$ cat config.mk
export PLATFORM = ihp-sg13g2
export DESIGN_NAME = ropuf_measure_sequencer
export DESIGN_NICKNAME = d
export VERILOG_FILES = /design/src/rtl/ropuf_pkg.sv /design/src/rtl/ro_tick_counter.sv /design/src/rtl/ropuf_measure_sequencer.sv
export SDC_FILE = /design/constraint.sdc
export NUM_CORES = 1
export LEC_CHECK = 0
export ABC_AREA = 1
export ABC_CLOCK_PERIOD_IN_PS = 2200
export BUFFER_PORTS_ARGS = -buffer_cell sg13g2_buf_2
export CORE_MARGIN = 20
export CORE_UTILIZATION = 35
export CTS_CLUSTER_DIAMETER = 60
export DETAILED_ROUTE_END_ITERATION = 6
export PLACE_DENSITY_LB_ADDON = 0.08
export SLEW_MARGIN = 20
export SYNTH_ARGS = -nofsm -noshare
export SYNTH_HDL_FRONTEND = slang
export SYNTH_SLANG_ARGS = --single-unit
$ cat constraint.sdc
create_clock -name clk -period 2.2 [get_ports clk]
set_clock_uncertainty 0.15 [all_clocks]
set_input_delay 0.66 -clock clk [delete_from_list [all_inputs] [get_ports clk]]
set_output_delay 0.66 -clock clk [all_outputs]
set_load 0.05 [all_outputs]
$ cat src/rtl/ropuf_pkg.sv
`default_nettype none
// ============================================================================
// Module      : ropuf_pkg
// Description : Shared constants and state encoding for the RO-PUF
//               measurement sequencer.
// Revision    : 1.0 - initial release
// ============================================================================
package ropuf_pkg;

  // Count value that presents the resolved bit to the capture register.
  localparam logic [7:0] WINDOW_LAST = 8'd250;
  // Number of response bits per measurement.
  localparam int         ROUNDS      = 16;
  // Count value parked on after a completed run; never aliases count 0.
  localparam logic [7:0] IDLE_COUNT  = 8'd255;
  localparam logic [3:0] LAST_ROUND  = 4'(ROUNDS - 1);

  typedef enum logic [2:0] {
    ST_IDLE    = 3'd0,
    ST_SETTLE  = 3'd1,
    ST_MEASURE = 3'd2,
    ST_RESOLVE = 3'd3,
    ST_DONE    = 3'd4
  } state_t;

endpackage
`default_nettype wire

$ cat src/rtl/ro_tick_counter.sv
`default_nettype none
// ============================================================================
// Module      : ro_tick_counter
// Description : 8-bit tick counter with synchronous clear and tick enable.
// Revision    : 1.0 - initial release
// ============================================================================
module ro_tick_counter (
  input  logic       clk,
  input  logic       Reset_n,
  input  logic       clr,
  input  logic       en,
  input  logic       tick,
  output logic [7:0] value
);

  logic [7:0] r_value;

  // Clear dominates; a tick only counts while the window is open.
  always_ff @(posedge clk) begin
    if (!Reset_n) begin
      r_value <= '0;
    end else if (clr) begin
      r_value <= '0;
    end else if (en && tick) begin
      r_value <= r_value + 8'd1;
    end
  end

  assign value = r_value;

endmodule
`default_nettype wire

$ cat src/rtl/ropuf_measure_sequencer.sv
`default_nettype none
// ============================================================================
// Module      : ropuf_measure_sequencer
// Description : Sequences 16 RO-pair measurements and presents round/count/bit
//               with the timing the response capture register samples.
// Revision    : 1.0 - initial release
// ============================================================================
module ropuf_measure_sequencer
  import ropuf_pkg::*;
#(
  parameter int SETTLE_CYC = 16
) (
  input  logic       clk,
  input  logic       Reset_n,
  input  logic       start,
  input  logic       ro_a_tick,
  input  logic       ro_b_tick,
  output logic [3:0] ro_sel,
  output logic       ro_en,
  output logic [0:3] round,
  output logic [0:7] count,
  output logic       bit_out,
  output logic       busy,
  output logic       done
);

  localparam logic [7:0] c_settle_last = 8'(SETTLE_CYC - 1);

  state_t     r_state;
  state_t     w_state_next;
  logic [3:0] r_round;
  logic [7:0] r_count;
  logic [7:0] r_settle;
  logic       r_bit;

  logic       w_settle_end;
  logic       w_window_end;
  logic       w_clr;
  logic       w_en;
  logic [7:0] w_a_val;
  logic [7:0] w_b_val;
  logic [8:0] w_a_total;
  logic [8:0] w_b_total;

  ro_tick_counter u_cnt_a (
    .clk     (clk),
    .Reset_n (Reset_n),
    .clr     (w_clr),
    .en      (w_en),
    .tick    (ro_a_tick),
    .value   (w_a_val)
  );

  ro_tick_counter u_cnt_b (
    .clk     (clk),
    .Reset_n (Reset_n),
    .clr     (w_clr),
    .en      (w_en),
    .tick    (ro_b_tick),
    .value   (w_b_val)
  );

  assign w_settle_end = (r_settle == c_settle_last);
  assign w_window_end = (r_count == WINDOW_LAST - 8'd1);

  // The bit is latched on the same edge that counts the final-cycle tick,
  // so fold the in-flight tick into the comparison.
  assign w_a_total = {1'b0, w_a_val} + {8'd0, ro_a_tick};
  assign w_b_total = {1'b0, w_b_val} + {8'd0, ro_b_tick};

  // State register.
  always_ff @(posedge clk) begin
    if (!Reset_n) begin
      r_state <= ST_IDLE;
    end else begin
      r_state <= w_state_next;
    end
  end

  // Next-state logic and state-decoded controls.
  always_comb begin
    w_state_next = r_state;
    busy         = 1'b0;
    ro_en        = 1'b0;
    done         = 1'b0;
    w_clr        = 1'b0;
    w_en         = 1'b0;
    case (r_state)
      ST_IDLE: begin
        if (start) w_state_next = ST_SETTLE;
      end
      ST_SETTLE: begin
        busy  = 1'b1;
        ro_en = 1'b1;
        w_clr = 1'b1;
        if (w_settle_end) w_state_next = ST_MEASURE;
      end
      ST_MEASURE: begin
        busy  = 1'b1;
        ro_en = 1'b1;
        w_en  = 1'b1;
        if (w_window_end) w_state_next = ST_RESOLVE;
      end
      ST_RESOLVE: begin
        busy  = 1'b1;
        ro_en = 1'b1;
        w_state_next = (r_round == LAST_ROUND) ? ST_DONE : ST_SETTLE;
      end
      ST_DONE: begin
        done         = 1'b1;
        w_state_next = ST_IDLE;
      end
      default: begin
        w_state_next = ST_IDLE;
      end
    endcase
  end

  // Round, count, settle timer and response bit; count is the presented value.
  always_ff @(posedge clk) begin
    if (!Reset_n) begin
      r_round  <= '0;
      r_count  <= '0;
      r_settle <= '0;
      r_bit    <= 1'b0;
    end else begin
      case (r_state)
        ST_IDLE: begin
          if (start) begin
            r_round  <= '0;
            r_count  <= '0;
            r_settle <= '0;
          end
        end
        ST_SETTLE: begin
          r_settle <= r_settle + 8'd1;
        end
        ST_MEASURE: begin
          if (w_window_end) begin
            r_count <= WINDOW_LAST;
            r_bit   <= (w_a_total > w_b_total);
          end else begin
            r_count <= r_count + 8'd1;
          end
        end
        ST_RESOLVE: begin
          if (r_round == LAST_ROUND) begin
            r_count <= IDLE_COUNT;
          end else begin
            r_round  <= r_round + 4'd1;
            r_count  <= '0;
            r_settle <= '0;
          end
        end
        default: begin
        end
      endcase
    end
  end

  assign round   = r_round;
  assign count   = r_count;
  assign ro_sel  = r_round;
  assign bit_out = r_bit;

endmodule
`default_nettype wire
==> metrics, run 1 <==
post_cts resized=0; Ports=25; VDD IR max=6250 uV; Mapped Area=0.00461 mm2; CTS max path bufs=2; cell mode on critical path=inv_1; Final TNS setup=0 ps; initial antenna violation count=0; first-pass iteration count of the detailed router=4; via count=2257; tap cells=0; clock-pin slew on the worst setup and hold paths=40 ps; placed insts=420; critical-path cell list=inv_1 -> nor2_1 -> inv_1 -> nand2_1 -> buf_2; instance count of the mapped netlist=359; Initial Util=36.8%; ant diodes=0; CTS tree=built; CP arrival=870 ps; Leak Pwr=466 nW; Clk Latency, worst-skew pair=230 ps; Worst Hold Class=flop to flop; Chip Width=155 um; critical path type=flop to primary output; Post-Layout Cell Count=429; hold_buf cts=0; Fill cells=820; max-fanout violation count=0; Port-buffer cells=24; Rows=29; area of the multi-input gates=0.00228 mm2; setup bufs post-CTS=0; yosys warns=1; GPL Wtd Cong=0.478; largest net degree at the start of global routing=9; Worst Max-Slew Pin Slew=241 ps; Max stage delay on crit path=230 ps; Area Growth Syn to Fin=13.4%; drt initial violations=80; Die ar.=0.0239 mm2; top cell type's share of synthesized area=42.5%; Final Core Density=41.7%; Max Cap Viol=0; CTS root buf=buf_4; vias per std cell=5.26; most common cell in the synthesized netlist=nand2_1; fin crit share=76.5%; GRT Overall Usage=4.88%; Nets=436; cell taking the most area after synthesis=dfrbpq_1; DR DRC count=0; setup violators final=0; FF+latch area=0.00196 mm2; run status=finished clean; pwr dens=340 mW/mm2; top cells by count, synth=64 x nand2_1, 51 x inv_1, 51 x nor2_1; Worst Setup End Kind=primary output; Seq/Total Area, Yosys=42.5%; drt total wl=8120 um; Critical Path RT=1390 ps; Final HPWL DP=6430 um; prevailing post-synth register cell=dfrbpq_1; Die Y=155 um; number of CTS-inserted buffers=9; first-pass GRT wire length=13200 um; antenna violation net count after detailed routing=0; RSZ-0062 raised after global routing=no; startpoint types=flop; number of global-route vias before repair=2275; CP max stage cell=dfrbpq_1; clk sink count=40; Worst slew margin=90.4%; final hold viol count=0; share of cells above drive strength 1=11.9%; post-synthesis cell type count=28; Avg WL per Cell=18.9 um; Avg Cell Area, Syn=12.8 um2; H-tree Lvls=3; synth top area cells=dfrbpq_1 43%, nand2_1 10%, nor2_1 8.0%; Crit Path Max Fanout=5; CORE AREA=0.0125 mm2; Max Transition Viols Final=0; fmax=595 MHz; Period minus WS final=1680 ps; register bit total from synthesis=40; grt total ovfl=0
[cell usage in the layout (no fill, tap or decap), drive strengths merged]
master | Yosys | layout
or2 | 2 | 2
and2 | 3 | 3
nand3b | 2 | 2
nor3 | 24 | 24
a21oi | 27 | 27
dfrbpq | 40 | 40
inv | 55 | 55
nand4 | 1 | 1
buf | 8 | 39
nand3 | 14 | 14
nor2b | 5 | 5
a22oi | 1 | 1
o21ai | 16 | 16
xor2 | 4 | 4
nand2 | 70 | 70
tiehi | 1 | 40
xnor2 | 7 | 7
nand2b | 8 | 8
and3 | 2 | 2
a221oi | 9 | 9
nor4 | 4 | 4
nor2 | 56 | 56
[cell type report]
cell class / count / area share [%]
multi-input combinational: 255 / 43.6
sequential: 40 / 37.5
inverter: 55 / 5.87
tie: 40 / 5.56
timing repair buffer: 30 / 5.00
clock buffer: 9 / 2.50
[logic make-up (layout without fill, tap and decap cells)]
| logic type | count (synthesis) | count (layout) | share of synthesized area [%] |
|---|---|---|---|
| flip-flops | 40 | 40 | 42.5 |
| other | 1 | 40 | 0.158 |
| XOR/XNOR | 11 | 11 | 3.47 |
| AO/OA/AOI/OAI | 53 | 53 | 11.7 |
| buffers and inverters | 63 | 94 | 7.92 |
| AND/OR/NAND/NOR | 191 | 191 | 34.3 |
[power breakdown]
part	switching (mW)	total, mW	internal [mW]
Combinational	0.276	0.380	0.103
Sequential	0.0311	1.08	1.05
Clock	0.164	0.314	0.150
[state kept, by name, indices dropped and copies added, names as in the netlist]
register / count
count: 8
r_settle: 8
u_cnt_a.value: 8
u_cnt_b.value: 8
ro_sel: 4
r_state: 3
bit_out: 1
[per-stage QoR]
stage	cell area (um2)	power (mW)	hold WS, ps	worst slack, ps
2_1_floorplan	4890	1.37	111	511
3_3_place_gp	5090	1.48	130	312
3_5_place_dp	5090	1.48	139	291
4_1_cts	5220	1.80	152	491
5_1_grt	5220	1.87	165	395
6_report	5220	1.77	147	518
[path summary, 6_finish.rpt]
kind               start           to  slack [ps]  cells past startpoint
max reg2reg   r_state[1]  r_settle[6]         710                      8
min          r_settle[1]  r_settle[1]         150                      2
max           r_state[0]         busy         520                      5
min reg2reg  r_settle[1]  r_settle[1]         150                      2
[worst max-delay path, delay by kind of cell (launching register included)]
family	cells	cell delay [ps]
buffers and inverters	3	290
DFF	1	230
and+or+nand+nor	2	120
[layer usage]
metal / track usage, % / wire length, um
Metal4: 0 / 119
Metal5: 0 / 0
Metal2: 12.2 / 4570
Metal3: 7.83 / 3430
No activity file was read; power rests on OpenSTA's default activity.
==> run 2, diff against run 1 <==
--- a/config.mk
+++ b/config.mk
@@ -6,7 +6,7 @@
 export NUM_CORES = 1
 export LEC_CHECK = 0
 export ABC_AREA = 1
-export ABC_CLOCK_PERIOD_IN_PS = 2200
+export ABC_CLOCK_PERIOD_IN_PS = 1400
 export BUFFER_PORTS_ARGS = -buffer_cell sg13g2_buf_2
 export CORE_MARGIN = 20
 export CORE_UTILIZATION = 35
==> constraint.sdc (replaced) <==
create_clock -name clk -period 1.4 [get_ports clk]
set_clock_uncertainty 0.15 [all_clocks]
set_input_delay 0.42 -clock clk [delete_from_list [all_inputs] [get_ports clk]]
set_output_delay 0.42 -clock clk [all_outputs]
set_load 0.05 [all_outputs]
==> metrics, run 2 (synthesis gave the netlist of run 1 again) <==
run status=finished clean; share of cells above drive strength 1=21.7% (+9.8 points); drt total wl=8920 um (+9.9%); Initial Util=36.8% (unchanged); Chip Width=155 um (unchanged); Die Y=155 um (unchanged); Worst Hold Launch=r_settle[2]; Crit Path Max Fanout=4 (-1); Metal4 wire len=60 um (-50%); Sw Ratio=27.1% (+0.52 points); clock-pin slew on the worst setup and hold paths=50 ps (about the same); Switch Pwr=0.823 mW (+75%); max-fanout violation count=0 (unchanged); setup violators final=0 (unchanged); setup slack at placement=-246 ps (-536 ps); GPL Wtd Cong=0.478 (about the same); initial antenna violation count=0 (unchanged); pwr dens=504 mW/mm2 (+48%); fin crit share=99.6%; DR DRC count=0 (unchanged); wl on Metal2=5260 um (+15%); Max Cap Viol=0 (unchanged); CORE AREA=0.0125 mm2 (unchanged); commonest non-fill, non-tap cell in the layout=buf_1; Area Growth Syn to Fin=31.0%; Crit path max-delay family=simple AND/OR/NAND/NOR gates; largest net degree at the start of global routing=9 (unchanged); Max stage delay on crit path=200 ps (-30 ps); drt initial violations=130 (+63%); tap cells=0 (unchanged); CP arrival=1350 ps (+480 ps); VDD IR max=7840 uV (+25%); Port-buffer cells=24 (unchanged); Fill cells=805 (-1.8%); Worst R2R End=bit_out; FF-to-FF path depth=13 (+5); number of CTS-inserted buffers=9 (unchanged); ant diodes=0 (unchanged); first-pass GRT wire length=14700 um (+11%); Leak Pwr=419 nW (-10%); GRT Overall Usage=5.32% (+0.44 points); Final HPWL DP=6940 um (+8.0%); Avg WL per Cell=17.6 um (-7.0%); final instance area=0.00604 mm2 (+16%); first-pass iteration count of the detailed router=4 (unchanged); Worst Max-Slew Pin Slew=178 ps (-62.2 ps); Buf+Inv Stages, Crit Path=2 (-1); critical path type=flop to flop; Rows=29 (unchanged); via count=2474 (+9.6%); Period minus WS final=1390 ps; RSZ-0062 raised after global routing=yes; clock power share=18.9% (+1.2 points); Post-Layout Cell Count=507 (+18%); Worst Setup End Kind=flop; startpoint types=flop; Die ar.=0.0239 mm2 (unchanged); Worst slew margin=92.9% (+2.5 points); CP max stage cell=dfrbpq_2; Worst Hold Class=flop to flop; commonest non-fill, non-tap cells in the layout=76 x buf_1, 50 x nand2_1, 48 x inv_1; final hold viol count=0 (unchanged); antenna violation net count after detailed routing=0 (unchanged); H-tree Lvls=3 (unchanged); sequential share of power=55.6% (-5.3 points); Nets=507 (+16%); logic gate share of total power=25.6% (+4.2 points); Placed Area=0.00552 mm2 (+8.4%); number of global-route vias before repair=2587 (+14%); reg2reg start=u_cnt_a.value[1]; Critical Path RT=1360 ps (-30 ps); hold worst-path end=r_settle[2]; critical-path cell list=nand2_2 -> nor2b_2 -> inv_2 -> nor2_2 -> buf_1 -> nand3_1 -> nand2_2 -> or2_1 -> nand2_1 -> nor2_1 -> nand2_1 -> nand3_1 -> a21oi_1; CTS root buf=buf_4; WHS Path Cells=2 (unchanged); final worst slack=6.09 ps (-512 ps); Metal3 wire len=3600 um (+4.9%); fmax=717 MHz; Ports=25 (unchanged); clk sink count=40 (unchanged); CTS tree=built; Internal=2.22 mW (+70%); CTS max path bufs=2 (unchanged); grt total ovfl=0 (unchanged); placed insts=476 (+13%); Max Transition Viols Final=0 (unchanged); worst reg2reg setup slack=6 ps (-700 ps); vias per std cell=4.88 (-7.2%); Clk Latency, worst-skew pair=230 ps (about the same)
[run 2: cell count changes in the layout (fill, tap and decap cells not counted), sizes merged]
cell	change
buf	+78
[run 2: worst max path at each step]
stage,start,endpoint,slack [ps],cells after the start
after detailed placement,ro_a_tick,bit_out,-250,14
after floorplan,ro_a_tick,bit_out,-50,11
after global placement,ro_b_tick,bit_out,-210,13
final,u_cnt_a.value[1],bit_out,6,13
after CTS,r_state[2],busy,2,5
after global routing,u_cnt_a.value[1],bit_out,-130,14
[run 2: repair_timing]
item	in CTS	in global routing
pin swaps	8	14
hold buffers	0	0
setup buffers	4	11
endpoints found under the setup margin	4	23
resized for setup	14	44
[run 2: area by class of cell]
type                    instances  area, um2  share of cell area (%)
flip-flops and latches         40       1980                    32.8
repair buffers                101        840                    13.9
tie cells                      40        290                    4.81
inverters                      55        312                    5.17
clock buffers                  16        181                    3.01
multi-input cells             255       2430                    40.3
[run 2: power groups by stage]
| stage | clock network [mW] | registers (mW) | logic [mW] |
|---|---|---|---|
| global route | 0.651 | 1.69 | 0.863 |
| finish | 0.574 | 1.69 | 0.778 |
| global placement | 0 | 1.70 | 0.691 |
| CTS | 0.608 | 1.68 | 0.743 |
| detailed placement | 0 | 1.70 | 0.696 |
| floorplan | 0 | 1.77 | 0.381 |
[run 2: metal layers]
layer / part of all wire (%) / vias to the layer above / global-route usage [%]
Metal3: 40 / 27 / 8.39
Metal2: 59 / 1011 / 13.5
Metal1: - / 1436 / -
Metal5: 0 / - / 0
Metal4: 0.67 / 0 / 0
[run 2: stage by stage]
stage	hold slack [ps]	TNS (ps)	util [%]	total power [mW]
6_report	144	0	48.2	3.04
5_1_grt	164	-222	48.2	3.21
4_1_cts	146	0	46.3	3.03
3_5_place_dp	134	-370	44.1	2.40
3_3_place_gp	130	-304	44.1	2.39
2_1_floorplan	111	-49.3	-	2.15
[run 2: worst register-to-register path: cells and delay by family, from the launching register on]
kind	cells	stage delay (ps)
buffers and inverters	2	130
AO/OA/AOI/OAI	1	60
flip-flops	1	200
AND/OR/NAND/NOR	10	730
==> run 3, diff against run 2 <==
--- a/config.mk
+++ b/config.mk
@@ -13,6 +13,7 @@
 export CTS_CLUSTER_DIAMETER = 60
 export DETAILED_ROUTE_END_ITERATION = 6
 export PLACE_DENSITY_LB_ADDON = 0.08
+export REMOVE_ABC_BUFFERS = 1
 export SLEW_MARGIN = 20
 export SYNTH_ARGS = -nofsm -noshare
 export SYNTH_HDL_FRONTEND = slang
==> metrics, run 3 (synthesis gave the netlist of run 1 again) <==
Rows=29 (unchanged); fin crit share=98.7% (-0.84 points); Max Cap Viol=0 (unchanged); commonest non-fill, non-tap cells in the layout=74 x buf_1, 51 x nand2_1, 44 x inv_1; critical path type=flop to flop; H-tree Lvls=3 (unchanged); initial antenna violation count=0 (unchanged); run status=finished clean; Area Growth Syn to Fin=31.4%; clk sink count=40 (unchanged); hold worst-path end=r_settle[0]; WHS Path Cells=1 (-1); GR Util Metal3=8.32% (-0.073 points); Die Y=155 um (unchanged); number of CTS-inserted buffers=9 (unchanged); ant diodes=0 (unchanged); antenna violation net count after detailed routing=0 (unchanged); Period minus WS final=1380 ps (-11.8 ps); Ports=25 (unchanged); final hold viol count=0 (unchanged); first-pass GRT wire length=14000 um (-4.2%); Worst R2R End=bit_out; Worst slew margin=92.2% (-0.71 points); CTS tree=built; GR Util Metal4=0% (unchanged); final instance area=0.00605 mm2 (+0.24%); drt initial violations=136 (+4.6%); Fill cells=778 (-3.4%); via count=2536 (+2.5%); CTS max path bufs=2 (unchanged); final worst slack=17.9 ps (+11.8 ps); first-pass iteration count of the detailed router=4 (unchanged); vias per std cell=5.01 (+2.7%); Worst Hold Launch=r_settle[0]; setup violators final=0 (unchanged); setup slack at placement=-249 ps (-3.76 ps); clock-pin slew on the worst setup and hold paths=50 ps (about the same); CORE AREA=0.0125 mm2 (unchanged); commonest non-fill, non-tap cell in the layout=buf_1; Die ar.=0.0239 mm2 (unchanged); GPL Wtd Cong=0.526 (+10%); Max Transition Viols Final=0 (unchanged); Worst Setup End Kind=flop; Avg WL per Cell=17.3 um (-1.6%); tap cells=0 (unchanged); Critical Path RT=1360 ps (about the same); Initial Util=36.8% (unchanged); GR Layer Usage Metal2=12.5% (-1.0 points); drt total wl=8760 um (-1.8%); grt total ovfl=0 (unchanged); Worst Max-Slew Pin Slew=196 ps (+17.8 ps); fmax=724 MHz (+0.85%); Pwr Total=2.98 mW (-2.0%); GRT Overall Usage=5.08% (-0.24 points); Clk Latency, worst-skew pair=230 ps (about the same); RSZ-0062 raised after global routing=yes; Crit Path Max Fanout=4 (unchanged); pwr dens=493 mW/mm2 (-2.3%); Placed Area=0.00547 mm2 (-0.85%); worst reg2reg setup slack=20 ps (about the same); largest net degree at the start of global routing=9 (unchanged); Worst Hold Class=flop to flop; hold_buf cts=0 (unchanged); reg2reg start=u_cnt_a.value[3]; Leak Pwr=425 nW (+1.5%); Port-buffer cells=24 (unchanged); CP arrival=1340 ps (about the same); FF-to-FF path depth=11 (-2); share of cells above drive strength 1=20.6% (-1.1 points); max-fanout violation count=0 (unchanged); startpoint types=flop; number of global-route vias before repair=2542 (-1.7%); CTS root buf=buf_4; global route hottest layer=Metal2; Nets=513 (+1.2%); VDD IR max=5090 uV (-35%); DR DRC count=0 (unchanged); Chip Width=155 um (unchanged); Final HPWL DP=6820 um (-1.8%)
-- run 3: metrics by stage --
step / util (%) / TNS (ps) / hold WS [ps] / std cells
floorplan: - / -315 / 111 / 390
global placement: 43.7 / -351 / 134 / 471
detailed placement: 43.7 / -390 / 132 / 471
CTS: 45.8 / -3.68 / 144 / 488
global route: 48.3 / -124 / 163 / 506
finish: 48.3 / 0 / 141 / 506
-- run 3: layout make-up --
| cell class | instances | area [um2] | area share [%] |
|---|---|---|---|
| clock buffers | 9 | 131 | 2.16 |
| inverters | 55 | 323 | 5.34 |
| multi-input cells | 255 | 2410 | 39.8 |
| flip-flops and latches | 40 | 1970 | 32.6 |
| tie cells | 40 | 290 | 4.80 |
| repair buffers | 107 | 924 | 15.3 |
-- run 3: worst max-delay path, stage by stage, from the launching register on --
cell and delay (ps):
dfrbpq_1 220, nand3_1 130, buf_1 110, nor2_2 70
nand3_1 80, nor3_1 130, nand2b_1 100, nand2_1 50
nor3_1 40, nand2_1 40, nand3_1 80, a21oi_1 70
-- run 3: repair_timing --
item	4_1_cts	5_1_grt
hold endpoints to repair	0	0
gates resized for setup	14	43
setup endpoints to repair	4	26
pin swaps	10	16
setup buffers	8	18
-- run 3: worst max-delay path by stage --
stage                     start  endpoint  slack (ps)  cells after the start
3_5_place_dp          ro_a_tick   bit_out        -250                     12
2_1_floorplan         ro_a_tick   bit_out         -50                     11
6_report       u_cnt_a.value[3]   bit_out          20                     11
4_1_cts        u_cnt_a.value[0]   bit_out          -4                     12
5_1_grt        u_cnt_a.value[3]   bit_out        -100                     11
3_3_place_gp          ro_b_tick   bit_out        -220                     13
-- run 3: where the power goes --
group | switching, mW | internal [mW]
clock | 0.269 | 0.236
sequential | 0.0410 | 1.65
combinational | 0.490 | 0.290
-- run 3: metal layers --
layer / up-vias / wire [um]
Metal4: 0 / 84
Metal5: - / 0
Metal1: 1443 / -
Metal2: 1074 / 4860
Metal3: 19 / 3810
